Note: the PDK is modified. The flow below ran on IHP SG13G2 with a modified .lib file, in which the cells' delays, pin capacitances and power were randomly rescaled. The results are therefore not those of the original IHP SG13G2. The other PDK files (.lef, .gds, wire RC) are unchanged.

## config.mk

```make
export PLATFORM = ihp-sg13g2
export DESIGN_NAME = bcd_down_counter
export DESIGN_NICKNAME = d
export VERILOG_FILES = /design/src/rtl/bcd_down_counter.sv
export SDC_FILE = /design/constraint.sdc
export NUM_CORES = 1
export LEC_CHECK = 0
export BUFFER_PORTS_ARGS = -buffer_cell sg13g2_buf_4
export CORE_AREA = 30 30 93 96
export DETAILED_ROUTE_END_ITERATION = 10
export DIE_AREA = 0 0 123 126
export LIB_FILES = /design/modified/sg13g2_stdcell_typ_1p20V_25C.lib
export PLACE_DENSITY_LB_ADDON = 0.25
export SLEW_MARGIN = 20
export SYNTH_ARGS = -nofsm -noshare
export SYNTH_HDL_FRONTEND = slang
export SYNTH_SLANG_ARGS = --single-unit
```

## constraint.sdc

```tcl
create_clock -name Clock -period 1.4 [get_ports Clock]
set_clock_uncertainty 0.2 [all_clocks]
set_input_delay 0.21 -clock Clock [delete_from_list [all_inputs] [get_ports Clock]]
set_output_delay 0.21 -clock Clock [all_outputs]
set_load 0.02 [all_outputs]
```

## src/rtl/bcd_down_counter.sv

```systemverilog
// bcd_down_counter: multi-digit BCD countdown counter / programmable interval timer
//   Loads a BCD preset, decrements once per enabled cycle with digit borrow
//   (x0 -> x9) and flags expiry at zero.
//   Optional feature macro: BCD_AUTORELOAD_EN. When it is defined, the counter
//   reloads the last accepted preset on the first enabled cycle after expiry.
//   Ports:
//     Clock  in   rising-edge clock
//     Resetn in   asynchronous active-low reset
//     Load   in   load preset D (priority over E)
//     D      in   preset, digit 0 in D[3:0]
//     E      in   count enable
//     BCD    out  current count, digit 0 in BCD[3:0]
//     Busy   out  1 while counting (state RUN)
//     Zero   out  combinational BCD == 0
//     TC     out  registered 1-cycle pulse when the count reaches 0
//     Err    out  registered 1-cycle pulse when a Load is rejected
module bcd_down_counter #(
    parameter int DIGITS = 2
) (
    input  logic                Clock,
    input  logic                Resetn,
    input  logic                Load,
    input  logic [4*DIGITS-1:0] D,
    input  logic                E,
    output logic [4*DIGITS-1:0] BCD,
    output logic                Busy,
    output logic                Zero,
    output logic                TC,
    output logic                Err
);
    typedef enum logic [1:0] {IDLE, RUN, EXPIRED} state_t;
    localparam logic [4*DIGITS-1:0] one = {{(4*DIGITS-1){1'b0}}, 1'b1};
    state_t state;
    logic [4*DIGITS-1:0] dec;
    logic [DIGITS-1:0] lz, ok;
`ifdef BCD_AUTORELOAD_EN
    logic [4*DIGITS-1:0] reload;
`endif
    // lz[i]: every digit below i is zero, so digit i takes the borrow
    for (genvar i = 0; i < DIGITS; i++) begin : g_dig
        if (i == 0) begin : g_lsd
            assign lz[i] = 1'b1;
        end else begin : g_up
            assign lz[i] = lz[i-1] & (BCD[4*i-4 +: 4] == 4'd0);
        end
        assign dec[4*i +: 4] = !lz[i] ? BCD[4*i +: 4] :
                               (BCD[4*i +: 4] == 4'd0) ? 4'd9 : BCD[4*i +: 4] - 4'd1;
        assign ok[i] = D[4*i +: 4] <= 4'd9;
    end
    assign Zero = BCD == '0;
    assign Busy = state == RUN;
    always_ff @(posedge Clock or negedge Resetn) begin
        if (!Resetn) begin
            BCD   <= '0;
            state <= IDLE;
            TC    <= 1'b0;
            Err   <= 1'b0;
`ifdef BCD_AUTORELOAD_EN
            reload <= '0;
`endif
        end else begin
            TC  <= 1'b0;
            Err <= 1'b0;
            if (Load) begin
                if (&ok) begin
                    BCD   <= D;
                    state <= (D == '0) ? EXPIRED : RUN;
`ifdef BCD_AUTORELOAD_EN
                    reload <= D;
`endif
                end else begin
                    Err <= 1'b1;
                end
            end else if (E && state == RUN) begin
                BCD <= dec;
                if (BCD == one) begin
                    state <= EXPIRED;
                    TC    <= 1'b1;
                end
            end
`ifdef BCD_AUTORELOAD_EN
            // a zero reload value would give a zero-length period, so stay expired
            else if (E && state == EXPIRED && reload != '0) begin
                BCD   <= reload;
                state <= RUN;
            end
`endif
        end
    end
endmodule

```

## ihp-sg13g2_excerpts/config.mk

```make
# Some lines of ihp-sg13g2/config.mk
# The design's config.mk overrides what is set with ?=.
export DONT_USE_CELLS += \
sg13g2_lgcp_1 \
sg13g2_sighold \
sg13g2_slgcp_1 \
sg13g2_dfrbp_2
export MIN_ROUTING_LAYER    ?= Metal2
export MAX_ROUTING_LAYER    ?= Metal5
```

## ihp-sg13g2_excerpts/tech.lef

```lef
# Some lines of ihp-sg13g2/lef/sg13g2_tech.lef
LAYER Metal2
  TYPE ROUTING ;
  DIRECTION VERTICAL ;
  PITCH 0.48 ;
  WIDTH 0.20 ;
END Metal2
LAYER Metal3
  TYPE ROUTING ;
  DIRECTION HORIZONTAL ;
  PITCH 0.42 ;
  WIDTH 0.20 ;
END Metal3
LAYER Metal4
  TYPE ROUTING ;
  DIRECTION VERTICAL ;
  PITCH 0.48 ;
  WIDTH 0.20 ;
END Metal4
LAYER Metal5
  TYPE ROUTING ;
  DIRECTION HORIZONTAL ;
  PITCH 0.42 ;
  WIDTH 0.20 ;
END Metal5
# Some lines of ihp-sg13g2/lef/sg13g2_stdcell.lef
SITE CoreSite
  CLASS CORE ;
  SIZE 0.48 BY 3.78 ;
END CoreSite
```

## ihp-sg13g2_excerpts/setRC.tcl

```tcl
# Some lines of ihp-sg13g2/setRC.tcl
# Resistance in kohm and capacitance in pF, per um of wire. Final timing uses extracted values instead.
set_layer_rc -layer Metal2 -resistance 2.53519E-03 -capacitance 1.69121E-04
set_layer_rc -layer Metal3 -resistance 1.54329E-03 -capacitance 1.82832E-04
set_layer_rc -layer Metal4 -resistance 6.31424E-04 -capacitance 1.66454E-04
set_layer_rc -layer Metal5 -resistance 6.84051E-04 -capacitance 8.57431E-05
set_wire_rc -signal -resistance 2.07259E-03 -capacitance 1.73072E-04
set_wire_rc -clock -resistance 2.48603E-03 -capacitance 1.44812E-04
```

## ihp-sg13g2_excerpts/modified/cells.lib

```liberty
/* Modified .lib (not the original IHP SG13G2 values) */
/* An excerpt, not the whole library; the values are the modified ones that the flow read. It holds,
   for a selection of cell families, the type with the most total area after synthesis of run 1. It
   also covers part of the worst setup path after synthesis of run 1. Some of that path's arcs have
   their delay table, with only the index points near the path's slews and loads. Further tables are
   examples, with their first few index points only. Other cells, attributes and tables are omitted.
   */
/* /design/modified/sg13g2_stdcell_typ_1p20V_25C.lib (modified) */
library (sg13g2_stdcell_typ_1p20V_25C) {
  delay_model : table_lookup;
  capacitive_load_unit (1,pf);
  leakage_power_unit : "1pW";
  time_unit : "1ns";
  voltage_unit : "1V";
  nom_voltage : 1.2;
  power_lut_template (POWER_7x7ds1) {
    variable_1 : input_transition_time;
    variable_2 : total_output_net_capacitance;
  }
  lu_table_template (TIMING_DELAY_7x7ds1) {
    variable_1 : input_net_transition;
    variable_2 : total_output_net_capacitance;
  }
  power_lut_template (passive_POWER_7x1ds1) {
    variable_1 : input_transition_time;
  }
  cell (sg13g2_a21oi_1) {
    area : 9.072;
    cell_leakage_power : 117.911;
    pin (Y) {
      direction : "output";
      function : "!((A1*A2)+B1)";
      timing () {
        related_pin : "A1";
        timing_sense : negative_unate;
        timing_type : combinational;
        cell_rise (TIMING_DELAY_7x7ds1) {
          index_1 ("0.0186, 0.0966");
          index_2 ("0.001, 0.0234");
          values ( \
            "0.055354, 0.21087", \
            "0.0857244, 0.249171" \
          );
        }
      }
    }
    pin (A1) {
      direction : "input";
      capacitance : 0.00421949;
    }
    pin (A2) {
      direction : "input";
      capacitance : 0.00426929;
    }
    pin (B1) {
      direction : "input";
      capacitance : 0.00402961;
    }
  }
  cell (sg13g2_and3_1) {
    area : 12.7008;
    cell_leakage_power : 146.662;
    pin (X) {
      direction : "output";
      function : "(A*B*C)";
      timing () {
        related_pin : "A";
        timing_sense : positive_unate;
        timing_type : combinational;
        cell_rise (TIMING_DELAY_7x7ds1) {
          index_1 ("0.0186, 0.0966, 0.174");
          index_2 ("0.001, 0.0234, 0.039");
          values ( \
            "0.10788, 0.19861, 0.251365", \
            "0.14604, 0.237382, 0.290483", \
            "0.173819, 0.267002, 0.32013" \
          );
        }
      }
    }
    pin (A) {
      direction : "input";
      capacitance : 0.00256108;
    }
    pin (B) {
      direction : "input";
      capacitance : 0.00253955;
    }
    pin (C) {
      direction : "input";
      capacitance : 0.0025477;
    }
  }
  cell (sg13g2_buf_1) {
    area : 7.2576;
    cell_leakage_power : 207.396;
    pin (X) {
      direction : "output";
      function : "A";
      timing () {
        related_pin : "A";
        timing_sense : positive_unate;
        timing_type : combinational;
        cell_rise (TIMING_DELAY_7x7ds1) {
          index_1 ("0.0186, 0.0966");
          index_2 ("0.001, 0.0234, 0.039");
          values ( \
            "0.0586471, 0.136072, 0.187491", \
            "0.0979097, 0.176089, 0.227592" \
          );
        }
      }
    }
    pin (A) {
      direction : "input";
      capacitance : 0.00316875;
    }
  }
  cell (sg13g2_dfrbpq_1) {
    area : 48.9888;
    cell_leakage_power : 653.46;
    pin (Q) {
      direction : "output";
      function : "IQ";
      timing () {
        related_pin : "CLK";
        timing_sense : non_unate;
        timing_type : rising_edge;
        cell_fall (TIMING_DELAY_7x7ds1) {
          index_1 ("0.0186, 0.0966");
          index_2 ("0.001, 0.0234, 0.039");
          values ( \
            "0.180513, 0.244668, 0.285165", \
            "0.224516, 0.288818, 0.329476" \
          );
        }
      }
    }
    pin (CLK) {
      direction : "input";
      capacitance : 0.00290816;
      internal_power () {
        rise_power (passive_POWER_7x1ds1) {
          index_1 ("0.0186, 0.0966");
          values ( \
            "0.0114887, 0.0110869" \
          );
        }
      }
    }
    pin (D) {
      direction : "input";
      capacitance : 0.0014906;
    }
    pin (RESET_B) {
      direction : "input";
      capacitance : 0.00534099;
    }
    ff (IQ,IQN) {
      clear : "RESET_B'";
      clocked_on : "CLK";
      next_state : "D";
    }
  }
  cell (sg13g2_inv_1) {
    area : 5.4432;
    cell_leakage_power : 110.256;
    pin (Y) {
      direction : "output";
      function : "!(A)";
      timing () {
        related_pin : "A";
        timing_sense : negative_unate;
        timing_type : combinational;
        cell_rise (TIMING_DELAY_7x7ds1) {
          index_1 ("0.0186, 0.0966");
          index_2 ("0.001, 0.0234");
          values ( \
            "0.0176856, 0.0730113", \
            "0.0342567, 0.109546" \
          );
        }
      }
      internal_power () {
        related_pin : "A";
        rise_power (POWER_7x7ds1) {
          index_1 ("0.0186, 0.0966");
          index_2 ("0.001, 0.0234, 0.039");
          values ( \
            "0.0012147, 0.00156202, 0.00155725", \
            "0.00121434, 0.00136868, 0.00143001" \
          );
        }
      }
    }
    pin (A) {
      direction : "input";
      capacitance : 0.00344094;
    }
  }
  cell (sg13g2_mux2_1) {
    area : 18.144;
    cell_leakage_power : 312.851;
    pin (X) {
      direction : "output";
      function : "(!S*A0)+(S*A1)";
      timing () {
        related_pin : "A0";
        timing_sense : positive_unate;
        timing_type : combinational;
        cell_rise (TIMING_DELAY_7x7ds1) {
          index_1 ("0.0186, 0.0966");
          index_2 ("0.001, 0.0234");
          values ( \
            "0.0824283, 0.156109", \
            "0.119481, 0.193509" \
          );
        }
      }
    }
    pin (A0) {
      direction : "input";
      capacitance : 0.00336447;
    }
    pin (A1) {
      direction : "input";
      capacitance : 0.00349038;
    }
    pin (S) {
      direction : "input";
      capacitance : 0.00611088;
    }
  }
  cell (sg13g2_nand3_1) {
    area : 9.072;
    cell_leakage_power : 174.37;
    pin (Y) {
      direction : "output";
      function : "!(A*B*C)";
      timing () {
        related_pin : "B";
        timing_sense : negative_unate;
        timing_type : combinational;
        cell_rise (TIMING_DELAY_7x7ds1) {
          index_1 ("0.0186, 0.0966, 0.174");
          index_2 ("0.001, 0.0234");
          values ( \
            "0.0369215, 0.116369", \
            "0.0713088, 0.170529", \
            "0.0901629, 0.214256" \
          );
        }
      }
    }
    pin (A) {
      direction : "input";
      capacitance : 0.00339813;
    }
    pin (B) {
      direction : "input";
      capacitance : 0.0035512;
    }
    pin (C) {
      direction : "input";
      capacitance : 0.00351542;
    }
  }
  cell (sg13g2_nand4_1) {
    area : 10.8864;
    pin (Y) {
      direction : "output";
      function : "!(A*B*C*D)";
      timing () {
        related_pin : "C";
        timing_sense : negative_unate;
        timing_type : combinational;
        cell_fall (TIMING_DELAY_7x7ds1) {
          index_1 ("0.0186, 0.0966");
          index_2 ("0.001, 0.0234");
          values ( \
            "0.0989871, 0.321393", \
            "0.13105, 0.358878" \
          );
        }
      }
    }
    pin (A) {
      direction : "input";
      capacitance : 0.00338782;
    }
    pin (B) {
      direction : "input";
      capacitance : 0.0035522;
    }
    pin (C) {
      direction : "input";
      capacitance : 0.0035743;
    }
    pin (D) {
      direction : "input";
      capacitance : 0.00353922;
    }
  }
  cell (sg13g2_nor4_1) {
    area : 10.8864;
    cell_leakage_power : 131.686;
    pin (Y) {
      direction : "output";
      function : "!(A+B+C+D)";
      timing () {
        related_pin : "A";
        timing_sense : negative_unate;
        timing_type : combinational;
        cell_rise (TIMING_DELAY_7x7ds1) {
          index_1 ("0.0186, 0.0966");
          index_2 ("0.001, 0.0234");
          values ( \
            "0.0973308, 0.321386", \
            "0.118575, 0.343285" \
          );
        }
      }
      internal_power () {
        related_pin : "D";
        rise_power (POWER_7x7ds1) {
          index_1 ("0.0186, 0.0966, 0.174");
          index_2 ("0.001, 0.0234, 0.039");
          values ( \
            "0.00371641, 0.0040329, 0.00402083", \
            "0.00354212, 0.00379443, 0.00382605", \
            "0.00364615, 0.0037236, 0.00375869" \
          );
        }
      }
    }
    pin (A) {
      direction : "input";
      capacitance : 0.00286728;
    }
    pin (B) {
      direction : "input";
      capacitance : 0.00288288;
    }
    pin (C) {
      direction : "input";
      capacitance : 0.00285344;
    }
    pin (D) {
      direction : "input";
      capacitance : 0.00271929;
    }
  }
  cell (sg13g2_o21ai_1) {
    area : 9.072;
    cell_leakage_power : 168.431;
    pin (Y) {
      direction : "output";
      function : "!((A1+A2)*B1)";
      timing () {
        related_pin : "A1";
        timing_sense : negative_unate;
        timing_type : combinational;
        cell_rise (TIMING_DELAY_7x7ds1) {
          index_1 ("0.0186, 0.0966");
          index_2 ("0.001, 0.0234, 0.039");
          values ( \
            "0.078873, 0.26388, 0.390561", \
            "0.112511, 0.302118, 0.429133" \
          );
        }
      }
    }
    pin (A1) {
      direction : "input";
      capacitance : 0.0043493;
    }
    pin (A2) {
      direction : "input";
      capacitance : 0.00430937;
    }
    pin (B1) {
      direction : "input";
      capacitance : 0.00414042;
    }
  }
  cell (sg13g2_or2_1) {
    area : 9.072;
    cell_leakage_power : 159.704;
    pin (X) {
      direction : "output";
      function : "(A+B)";
      timing () {
        related_pin : "A";
        timing_sense : positive_unate;
        timing_type : combinational;
        cell_fall (TIMING_DELAY_7x7ds1) {
          index_1 ("0.0966, 0.174");
          index_2 ("0.001, 0.0234, 0.039");
          values ( \
            "0.167261, 0.256954, 0.306357", \
            "0.195355, 0.287355, 0.337136" \
          );
        }
      }
    }
    pin (A) {
      direction : "input";
      capacitance : 0.002765;
    }
    pin (B) {
      direction : "input";
      capacitance : 0.00257277;
    }
  }
  cell (sg13g2_or4_1) {
    area : 14.5152;
    pin (X) {
      direction : "output";
      function : "(A+B+C+D)";
      timing () {
        related_pin : "B";
        timing_sense : positive_unate;
        timing_type : combinational;
        cell_fall (TIMING_DELAY_7x7ds1) {
          index_1 ("0.0186, 0.0966, 0.174");
          index_2 ("0.001, 0.0234, 0.039");
          values ( \
            "0.248415, 0.367513, 0.424008", \
            "0.284756, 0.404069, 0.460812", \
            "0.31189, 0.432039, 0.489104" \
          );
        }
      }
    }
    pin (A) {
      direction : "input";
      capacitance : 0.00289839;
    }
    pin (B) {
      direction : "input";
      capacitance : 0.00279681;
    }
    pin (C) {
      direction : "input";
      capacitance : 0.00276012;
    }
    pin (D) {
      direction : "input";
      capacitance : 0.00266816;
    }
  }
  cell (sg13g2_xnor2_1) {
    area : 14.5152;
    cell_leakage_power : 346.685;
    pin (Y) {
      direction : "output";
      function : "!(A^B)";
      timing () {
        related_pin : "A";
        timing_sense : non_unate;
        timing_type : combinational;
        cell_rise (TIMING_DELAY_7x7ds1) {
          index_1 ("0.0186, 0.0966");
          index_2 ("0.001, 0.0234");
          values ( \
            "0.0587478, 0.201328", \
            "0.0884928, 0.23607" \
          );
        }
      }
    }
    pin (A) {
      direction : "input";
      capacitance : 0.00556557;
    }
    pin (B) {
      direction : "input";
      capacitance : 0.00503743;
    }
  }
}
```

The following results are with the modified .lib, not the original.
Word level (Yosys, flattened, before mapping). Cells that the tools add are included.

Input bits: 12. Memory bits (read-only): 0. Logic and storage cells: 40. Bits in latches: 0. Register bits after elaboration: 12. Memories kept: 0. Output and inout bits: 12. Memory bits (writable): 0.

Bitwise logic cells: 0. Divide/modulo/power cells: 0. Mux-type cells: 16. Add/subtract/negate cells: 2. Shift-type cells: 0. Multiply operators: 0. Magnitude comparators: 2. Equal/unequal tests: 3. Reductions and logical operators: 12.

Operator list (count): $mux 8 (3); $logic_not 8->1 (2); $mux 4 (3); $mux 2 (5); $eq 8x1->1 const B (1); $le 4x4->1 const B (2); $logic_not 4->1 (2); $sub 4x1->4 const B (2); $reduce_and 3->1 (2); $reduce_bool 2->1 (3); $mux 1 (5); $reduce_and 2->1 (2); $eq 2x1->1 const B (1); $ne 2x1->1 const B (1); $logic_and 1x1->1 (1).

Logic depth before layout (Yosys ltp). Gate-level depths: netlist of run 1.

Word-level depth: 5. Gate-level depth with buffers: 5. Mapped depth without buffers: 5.

Worst setup path after synthesis of run 1. No wires, ideal clock.

Kind: register -> register. From: register BCD[2]. To: register BCD[6]. Path slack: 0.019 ns. Cell stages (with the launch flop): 5. Clock period less this slack: 1.381 ns. Buffers on the path: 0. Data required time: 1.038 ns. Arrival time: 1.019 ns. Setup time: 0.162 ns. Path through: dfrbpq_1 > or2_1 > or4_1 > nand3_1 > nand4_1.

Longest elaborated chain between the ends: 3.

Ends and longest elaborated chain: start: declaration (line 25) `output logic [4*DIGITS-1:0] BCD,`; start signal: assignment (line 54) `BCD <= '0;`; start signal: assignment (line 66) `BCD <= D;`; start signal: assignment (line 75) `BCD <= dec;`; $logic_not 4->1 (line 44) `assign lz[i] = lz[i-1] & (BCD[4*i-4 +: 4] == 4'd0);`; $reduce_bool 2->1 (no line); $reduce_and 3->1 (no line).

Every way passes these cells. A chain may end at the register's enable or synchronous reset.

Final worst setup path of run 1.
From: register BCD[3]. To: output Zero.

Longest elaborated chain between the ends: 1.

Ends and longest elaborated chain: $logic_not 8->1 (line 50) `assign Zero = BCD == '0;`; end: declaration (line 27) `output logic Zero,`.

Every way passes these cells.

The excerpt's cells in the synthesized netlist of run 1.
Cells by type: dfrbpq_1 (count 12, total area 587.9 µm²); nor4_1 (count 8, total area 87.1 µm²); inv_1 (count 12, total area 65.3 µm²); a21oi_1 (count 7, total area 63.5 µm²); o21ai_1 (count 6, total area 54.4 µm²); nand3_1 (count 5, total area 45.4 µm²); and3_1 (count 3, total area 38.1 µm²); or2_1 (count 4, total area 36.3 µm²); mux2_1 (count 1, total area 18.1 µm²); buf_1 (count 2, total area 14.5 µm²); or4_1 (count 1, total area 14.5 µm²); xnor2_1 (count 1, total area 14.5 µm²); nand4_1 (count 1, total area 10.9 µm²); other types (11) (count 33, total area 321.0 µm²); total (count 96, total area 1371.5 µm²).

Slew, load and delay along the worst setup path after synthesis of run 1. No wires, ideal clock.

Kind: register -> register. Clock arrival at the launching flip-flop: 0.0000 ns.

Arc by arc: dfrbpq_1 (timing arc CLK to Q, transitions rise to fall, input transition 0.0000 ns, fanout 6, output load 0.0348 pF, arc delay 0.2637 ns, arrival at the output 0.2637 ns); or2_1 (timing arc A to X, transitions fall to fall, input transition 0.1317 ns, fanout 3, output load 0.0090 pF, arc delay 0.2125 ns, arrival at the output 0.4762 ns); or4_1 (timing arc B to X, transitions fall to fall, input transition 0.0653 ns, fanout 3, output load 0.0116 pF, arc delay 0.3263 ns, arrival at the output 0.8025 ns); nand3_1 (timing arc B to Y, transitions fall to rise, input transition 0.0962 ns, fanout 1, output load 0.0037 pF, arc delay 0.0831 ns, arrival at the output 0.8856 ns); nand4_1 (timing arc C to Y, transitions rise to fall, input transition 0.0892 ns, fanout 1, output load 0.0015 pF, arc delay 0.1331 ns, arrival at the output 1.0186 ns).

Arrival time: 1.0186 ns. Data required time: 1.0375 ns. Path slack: 0.0189 ns.

The following results are with the modified .lib, not the original.
==> impl_metrics.tcl, run 1 <==
set metrics [dict create \
    wl_per_cell_um 24.7 \
    grt_max_degree 9 \
    core.rowCount 17 \
    cts-buffers-inserted 3 \
    utilization_pct 50.5 \
    cts_root_buffer "buf_2" \
    hold_viol 0 \
    crit_slowest_cell "dfrbpq_2" \
    cts_sinks 12 \
    fin_crit_ns 1.54 \
    vias_per_cell 6.07 \
    rsz0062_at_grt "true" \
    multi_input_area_um2 749 \
    p_leak_nw 200 \
    finalCritPeriodShare_pct 110 \
    drv_fanout 0 \
    routed_wl_um 3640 \
    critPathKind "flip-flop to output pin" \
    synth_area_leaders "dfrbpq_1, nor4_1, inv_1" \
    dpl_cell_area_um2 1890 \
    grt_pass1_wl_um 5490 \
    core_area_um2 4010 \
    drt_iter0_drc 61 \
    cts_hold_buf 0 \
    critPathCaptureType "output pin" \
    p_switching_w 0.000304 \
    cts_tree "built" \
    worstSetupStartpointType "flip-flop" \
    required_ns 0.99 \
    power_frac_seq_pct 55.3 \
    worstMarginPinSlew_ns 0.275 \
    synth_area_um2 1370 \
    postSynthCellCount 96 \
    ant_nets 0 \
    grtUsagemetal3_pct 4.82 \
    fmax_mhz 651 \
    crit_family "simple AND/OR/NAND/NOR gates" \
    grtUsagemetal4_pct 0 \
    grt_pass1_vias 863 \
    synth_top_area_cell "dfrbpq_1" \
    taps 0 \
    path_buf_inv 1 \
    final-max-slew-violation-count 0 \
    top_usage_layer "Metal2" \
    setup_violations 5 \
    setup_tns_ns -0.185 \
    synthFlopType "dfrbpq_1" \
    remaining_drc_errors 0 \
    die_y_um 126 \
    yosys.area.top_type_share_pct 42.9 \
    p_sw_share_pct 28.6 \
    vias 893 \
    drv_cap 0 \
    violations "negative setup slack" \
    min_path_type "input pin to async pin" \
    antennaDiodeCount 0 \
    worstPathCellList "or3_1 > nor4_2 > and2_1 > buf_4" \
    internal_power_w 0.000760 \
    die-area_um2 15500 \
    gp_congestion 0.510 \
    cp_max_fo 4 \
    firstDrtPassIters 4 \
    power_density_nw_per_um2 526 \
    yosysSeqAreaShare_pct 42.9 \
    relSlewSlack_pct 89.1 \
    dp_slack_ns -0.0585 \
    clock_latency_ns 0.21 \
    pin_count 24 \
    p_total_w 0.00106 \
    synth_nets 108 \
    initial_core_util_pct 34.2 \
    area_delta_synth_final_pct 47.5 \
    htree_levels 1 \
    overflow 0 \
    grt.total_usage_pct 3.19 \
    worst_slack_ns -0.137 \
    cts.clk_slew.worst_paths_ns 0.09 \
    nets 161 \
    yosysWarnings 1 \
    grtUsagemetal2_pct 8.40 \
    num-fill-cells 245 \
    p_clk_share_pct 10.6 \
    syn_avg_cell_area_um2 14.3 \
    cpPeakStageDelay_ns 0.26 \
    drive_gt1_share_pct 29.9 \
    portBuffers 23 \
    die_w_um 123 \
    post-route-cell-area_um2 2020 \
    clockBufferDepth 2 \
    status "finished, violations left" \
    dp_hpwl_um 3080 \
    combPwrFrac_pct 34.0 \
    antenna_found_initial 0 \
    ys_types 24 \
    crit_arrival_ns 1.13 \
    irDropWorstVdd_mv 3.96 \
    synth_seq_cells 12 \
    ff_latch_area_um2 593 \
]
power by group through the flow:
stage	sequential (W)	clock, W	combinational, W
floorplan	0.000630	0	0.000120
global placement	0.000593	0	0.000327
detailed placement	0.000596	0	0.000328
CTS	0.000588	0.000117	0.000335
global route	0.000594	0.000131	0.000397
finish	0.000589	0.000113	0.000362
final timing paths:
kind	slack, ns	start	end	depth (start not counted)
min in group Clock	0.09	D[2]	BCD[2]$_DFFE_PN0P_	3
setup reg to reg	-0.03	state[1]$_DFFE_PN0P_	BCD[6]$_DFFE_PN0P_	5
hold reg to reg	0.17	state[1]$_DFFE_PN0P_	state[1]$_DFFE_PN0P_	2
hold / removal	0.03	Resetn	BCD[4]$_DFFE_PN0P_	1
max in group asynchronous	0.71	Resetn	Err$_DFF_PN0_	2
setup / recovery	-0.14	BCD[3]$_DFFE_PN0P_	Zero	4
flip-flops by register name, summed over array words and instances, names as in the netlist:
name and cells:
BCD 8, state 2, Err 1, TC 1
synthesized netlist by cell type, types with 2 or more instances:
library cell and number:
nor4_1 8, and3_1 3, buf_1 2, nand3_1 5, inv_1 12, o21ai_1 6
nor2_1 6, a22oi_1 4, a21oi_1 7, dfrbpq_1 12, a221oi_1 3, nor3_1 7
nand2b_1 4, and2_1 3, nand2_1 2, or2_1 4
per-layer routing:
layer	part of all wire (%)	wire length [um]	up-vias
Metal1	-	-	459
Metal2	54	1960	411
Metal3	44	1600	23
Metal4	2.0	73	0
Metal5	0	0	-
repair_timing:
item,CTS,global route
pin swaps,0,5
setup buffers,0,1
endpoints found under the setup margin,6,10
resized for setup,5,11
cells by family after synthesis:
| kind of cell | Yosys count | share of synthesized area, % |
|---|---|---|
| AND/OR/NAND/NOR | 47 | 33.1 |
| AO/OA/AOI/OAI | 21 | 15.9 |
| buffers and inverters | 14 | 5.82 |
| flip-flops | 12 | 42.9 |
| XOR/XNOR | 1 | 1.06 |
| multiplexers | 1 | 1.32 |
placed cells by master (no fill, tap or decap), types with 2 or more instances in the layout:
cell type | netlist | final
and3_1 | 3 | 3
a221oi_1 | 3 | 3
nor4_2 | 0 | 3
nand2b_1 | 4 | 4
nor3_1 | 7 | 6
buf_1 | 2 | 19
or2_1 | 4 | 4
buf_8 | 0 | 3
nor2_1 | 6 | 6
buf_2 | 0 | 9
a21oi_1 | 7 | 6
nor4_1 | 8 | 5
nand2_1 | 2 | 2
buf_4 | 0 | 22
a22oi_1 | 4 | 4
and2_1 | 3 | 3
dfrbpq_1 | 12 | 9
dfrbpq_2 | 0 | 3
o21ai_1 | 6 | 6
inv_1 | 12 | 11
nand3_1 | 5 | 5
worst reg2reg max path, delay by kind of cell, from the launching register on:
kind / cells / stage delay [ns]
buffers and inverters: 1 / 0.14
DFF: 1 / 0.25
and+or+nand+nor: 4 / 0.70
cell type report:
class                   instances  share of cell area [%]
clock buffers                   3                    1.35
multi-input cells              70                    37.0
flip-flops and latches         12                    29.3
inverters                      12                    3.50
repair buffers                 50                    28.8
through the flow:
| step | cells | hold slack [ns] |
|---|---|---|
| floorplan | 96 | 0.115 |
| global placement | 143 | 0.138 |
| detailed placement | 143 | 0.143 |
| CTS | 146 | 0.0217 |
| global route | 147 | 0.00615 |
| finish | 147 | 0.0271 |
(Power assumes the default switching activity.)
==> run 2: changes to the inputs <==
SETUP_SLACK_MARGIN = 0.5   (was default)
The following results are with the modified .lib, not the original.
==> run 2 against run 1 <==
The flow still finishes with violations (negative setup slack); combinational power rose by 44%; sequential share of layout area fell by 4.6 points; power rose by 18%.
==> impl_metrics.tcl, run 2 (synthesized netlist as in run 1, its figures left out) <==
set metrics [dict create \
    hold_viol 0 \
    pin_count 24 \
    status "finished, violations left" \
    drv_fanout 0 \
    cts_hold_buf 0 \
    initial_core_util_pct 34.2 \
    grt.total_usage_pct 3.49 \
    vias 978 \
    worstPathCellList "buf_2 > buf_8 > or2_1 > or4_1 > nand3_1 > nand4_1" \
    wl_metal2_um 2270 \
    setup_violations 8 \
    antenna_found_initial 0 \
    violations "negative setup slack" \
    firstDrtPassIters 4 \
    antennaDiodeCount 0 \
    worstMarginPinSlew_ns 0.297 \
    htree_levels 1 \
    num-fill-cells 206 \
    grt_pass1_wl_um 6060 \
    taps 0 \
    fin_crit_ns 1.52 \
    path_buf_inv 2 \
    finalCritPeriodShare_pct 109 \
    irDropWorstVdd_mv 4.15 \
    portBuffers 23 \
    drive_gt1_share_pct 42.1 \
    ant_nets 0 \
    wl_metal3_um 1810 \
    cts_root_buffer "buf_2" \
    vias_per_cell 6.15 \
    grt_max_degree 9 \
    fmax_mhz 657 \
    cp_max_fo 3 \
    die-area_um2 15500 \
    cpPeakStageDelay_ns 0.32 \
    nets 172 \
    final-max-slew-violation-count 0 \
    required_ns 1.28 \
    dp_slack_ns -0.0320 \
    rrSetupSlack_ns -0.12 \
    area_delta_synth_final_pct 78.6 \
    grt_pass1_vias 935 \
    critPathCaptureType "flip-flop" \
    overflow 0 \
    cts_tree "built" \
    relSlewSlack_pct 88.2 \
    largest_register_ffs 8 \
    cts.clk_slew.worst_paths_ns 0.09 \
    remaining_drc_errors 0 \
    p_leak_nw 188 \
    route.metal4.wl_um 156 \
    drv_cap 0 \
    reg2regPathDepth 6 \
    cts_sinks 12 \
    rsz0062_at_grt "true" \
    worstSetupStartpointType "flip-flop" \
    cts-buffers-inserted 3 \
    layout_common_cells "buf_1, buf_8, buf_2, inv_1, dfrbpq_2" \
    r2r_end "BCD[6]$_DFFE_PN0P_" \
    die_w_um 123 \
    dp_hpwl_um 3010 \
    crit_arrival_ns 1.40 \
    top_register "BCD" \
    critPathKind "flip-flop to flip-flop" \
    top_layer "Metal4" \
    r2r-start "BCD[1]$_DFFE_PN0P_" \
    gp_congestion 0.512 \
    wl_per_cell_um 26.6 \
    core_area_um2 4010 \
    power_density_nw_per_um2 514 \
    clockBufferDepth 2 \
    routed_wl_um 4240 \
    core.rowCount 17 \
    largestRegisters "BCD x8, state x2" \
    drt_iter0_drc 43 \
    p_total_w 0.00126 \
    clock_latency_ns 0.22 \
    worst_slack_ns -0.122 \
    crit_family "simple AND/OR/NAND/NOR gates" \
    die_y_um 126 \
    final_common_cell "buf_1" \
    min_path_type "input pin to async pin" \
    crit_slowest_cell "or4_1" \
]
==> run 2: changes by cell type in the layout (fill, tap and decap cells not counted), moves of 2 or more <==
cell      previous run  this run
a21oi_1              6         4
a21oi_2              1         3
and2_1               3         1
and2_2               0         2
buf_1               19        22
buf_16               0         3
buf_2                9        12
buf_4               22         9
buf_8                3        19
dfrbpq_1             9         2
dfrbpq_2             3        10
nor3_1               6         4
nor3_2               1         3
==> run 2: metal layers <==
layer   up-vias  track usage (%)
Metal1      486                -
Metal4        0                0
Metal3       37             5.31
Metal5        -                0
Metal2      455             9.14
==> run 2: metrics by stage <==
stage | setup TNS [ns] | hold WS, ns | cells | area [um^2] | utilization [%]
final | -0.661 | 0.0233 | 159 | 2450 | 61.1
after global routing | -1.22 | 0.00683 | 159 | 2450 | 61.1
after CTS | -0.649 | 0.0218 | 150 | 2220 | 55.5
after detailed placement | -0.100 | 0.136 | 138 | 1870 | 46.7
after global placement | -0.0350 | 0.128 | 138 | 1870 | 46.7
after floorplan | 0 | 0.115 | 96 | 1400 | -
==> run 2: where the power goes <==
| part | internal (W) | switching (W) |
|---|---|---|
| Sequential | 0.000565 | 0.0000474 |
| Clock | 0.0000463 | 0.0000791 |
| Combinational | 0.000284 | 0.000236 |
| Total | 0.000895 | 0.000363 |
==> run 2: final cells by class <==
class	instances	area, um^2	share of cell area, %
Sequential cell	12	606	24.7
Multi-Input combinational cell	70	782	31.9
Inverter	12	78.0	3.19
Clock buffer	4	34.5	1.41
Timing Repair Buffer	61	949	38.7
==> run 2: repair_timing <==
item | in CTS | in global routing
endpoints found under the setup margin | 24 | 24
hold endpoints to repair | 0 | 0
setup buffers | 8 | 9
pin swaps | 9 | 10
gates resized for setup | 37 | 19
==> run 2: worst max path at each step <==
stage,startpoint,end,slack [ns],depth (start not counted)
2_1_floorplan,state[1]$_DFFE_PN0P_,BCD[1]$_DFFE_PN0P_,0.06,5
3_3_place_gp,D[2],state[0]$_DFFE_PN0P_,-0.01,6
3_5_place_dp,D[2],state[0]$_DFFE_PN0P_,-0.03,6
4_1_cts,BCD[1]$_DFFE_PN0P_,Zero,-0.13,4
5_1_grt,BCD[1]$_DFFE_PN0P_,BCD[6]$_DFFE_PN0P_,-0.20,6
6_report,BCD[1]$_DFFE_PN0P_,BCD[6]$_DFFE_PN0P_,-0.12,6
==> run 3: changes to the inputs <==
ABC_AREA = 1   (was default)
SETUP_SLACK_MARGIN = default   (was 0.5)
The following results are with the modified .lib, not the original.
==> run 3 against run 2 <==
The flow now finishes without violations; sequential share of layout area increased by 6.8 points; largest power group unchanged; final cell count shrank 5.0%; utilization fell by 14 points.
==> impl_metrics.tcl, run 3 <==
set metrics [dict create \
    status "completed" \
    dp_slack_ns 0.177 \
    htree_levels 1 \
    final-max-slew-violation-count 0 \
    dp_hpwl_um 2560 \
    p_switching_w 0.000334 \
    path_buf_inv 2 \
    required_ns 0.99 \
    power_density_nw_per_um2 604 \
    gp_congestion 0.506 \
    top_register "BCD" \
    ff_latch_area_um2 597 \
    grt.total_usage_pct 2.79 \
    postSynthCellCount 116 \
    largest_register_ffs 8 \
    remaining_drc_errors 0 \
    ant_nets 0 \
    synth_nets 128 \
    yosysSeqAreaShare_pct 40.3 \
    final_common_cell "nor2_1" \
    route.metal4.wl_um 53 \
    synthFlopType "dfrbpq_1" \
    p_leak_nw 212 \
    drive_gt1_share_pct 31.8 \
    cp_max_fo 5 \
    hold_viol 0 \
    multi_input_area_um2 758 \
    drv_fanout 0 \
    yosysWarnings 1 \
    synth_area_leaders "dfrbpq_1, nor2_1, nor2b_1" \
    finalCritPeriodShare_pct 93.4 \
    cts_tree "built" \
    die_y_um 126 \
    crit_slowest_cell "dfrbpq_2" \
    cts.clk_slew.worst_paths_ns 0.08 \
    worstPathCellList "nor2_1 > inv_2 > nor2_2 > nor2b_2 > buf_4" \
    drv_cap 0 \
    cts-buffers-inserted 3 \
    num-fill-cells 242 \
    worstSetupStartpointType "flip-flop" \
    rrSetupSlack_ns 0.21 \
    critPathCaptureType "output pin" \
    synth_area_um2 1460 \
    wl_metal2_um 1540 \
    clock_latency_ns 0.20 \
    p_sw_share_pct 29.2 \
    cpPeakStageDelay_ns 0.27 \
    clockBufferDepth 2 \
    core_area_um2 4010 \
    ys_types 19 \
    rsz0062_at_grt "false" \
    overflow 0 \
    synth_commonest_cells "nor2_1, nor2b_1, inv_1" \
    vias_per_cell 5.03 \
    cts_root_buffer "buf_2" \
    pin_count 24 \
    worst_slack_ns 0.0927 \
    firstDrtPassIters 4 \
    p_clk_share_pct 9.4 \
    grt_max_degree 8 \
    min_path_type "input pin to flip-flop" \
    die_w_um 123 \
    fin_crit_ns 1.31 \
    yosysMostFrequentCell "nor2_1" \
    wl_metal3_um 1490 \
    cts_sinks 12 \
    die-area_um2 15500 \
    largestRegisters "BCD x8, state x2" \
    grt_pass1_vias 784 \
    nets 165 \
    vias 760 \
    antennaDiodeCount 0 \
    crit_family "flip-flops" \
    top_layer "Metal4" \
    setup_tns_ns 0 \
    relSlewSlack_pct 91.9 \
    taps 0 \
    core.rowCount 17 \
    synth_seq_cells 12 \
    setup_violations 0 \
    p_total_w 0.00114 \
    utilization_pct 47.2 \
    area_delta_synth_final_pct 29.9 \
    wl_per_cell_um 20.4 \
    layout_common_cells "nor2_1, buf_4, inv_1, nor2b_1, buf_1" \
    drt_iter0_drc 61 \
    fmax_mhz 765 \
    worstMarginPinSlew_ns 0.203 \
    antenna_found_initial 0 \
    syn_avg_cell_area_um2 12.6 \
    synth_top_area_cell "dfrbpq_1" \
    internal_power_w 0.000809 \
    routed_wl_um 3080 \
    initial_core_util_pct 36.3 \
    grt_pass1_wl_um 4760 \
    irDropWorstVdd_mv 2.88 \
    combPwrFrac_pct 34.1 \
    yosys.area.top_type_share_pct 40.3 \
    critPathKind "flip-flop to output pin" \
    power_frac_seq_pct 56.5 \
    cts_hold_buf 0 \
    portBuffers 23 \
    crit_arrival_ns 0.90 \
]
-- run 3: final timing paths --
check,from,cells after the start,end
hold reg to reg,BCD[3]$_DFFE_PN0P_,2,BCD[3]$_DFFE_PN0P_
setup / recovery,BCD[2]$_DFFE_PN0P_,5,Zero
hold / removal,E,4,TC$_DFF_PN0_
min in group asynchronous,Resetn,1,BCD[4]$_DFFE_PN0P_
max in group asynchronous,Resetn,2,TC$_DFF_PN0_
setup reg to reg,BCD[2]$_DFFE_PN0P_,8,BCD[5]$_DFFE_PN0P_
-- run 3: power groups by stage --
stage | sequential, W | combinational [W] | clock (W)
after CTS | 0.000650 | 0.000362 | 0.000114
after global routing | 0.000652 | 0.000434 | 0.000126
after floorplan | 0.000676 | 0.000173 | 0
after detailed placement | 0.000656 | 0.000359 | 0
final | 0.000645 | 0.000389 | 0.000108
after global placement | 0.000654 | 0.000353 | 0
-- run 3: cell type report --
cell class / count / area share, %
clock buffer: 3 / 1.44
inverter: 17 / 5.47
multi-input combinational: 86 / 40.1
sequential: 12 / 31.5
timing repair buffer: 33 / 21.5
-- run 3: metrics by stage --
step | hold slack [ns] | cells | area (um^2)
finish | 0.0538 | 151 | 1890
global route | 0.0445 | 151 | 1890
CTS | 0.0430 | 144 | 1830
detailed placement | 0.137 | 141 | 1800
global placement | 0.141 | 141 | 1800
floorplan | 0.120 | 116 | 1460
-- run 3: per-layer routing --
metal / vias to the layer above / global-route usage (%)
Metal3: 16 / 5.02
Metal1: 433 / -
Metal5: - / 0
Metal2: 311 / 6.27
Metal4: 0 / 0
-- run 3: kinds of logic (layout without fill, tap and decap cells) --
family / count (synthesis) / count (layout) / synth area share [%]
simple gates: 80 / 80 / 47.1
compound gates: 4 / 4 / 2.49
buf+inv: 18 / 53 / 8.09
flops: 12 / 12 / 40.3
xor+xnor: 2 / 2 / 1.99
-- run 3: repair_timing --
item,in CTS,in global routing
resized for setup,3,4
endpoints found under the setup margin,1,1
setup buffers,0,7
pin swaps,0,2
-- run 3: worst min-delay path, stage by stage --
cell and delay (ns):
buf_4 0.07, inv_1 0.03, nor3_2 0.03, and3_1 0.09
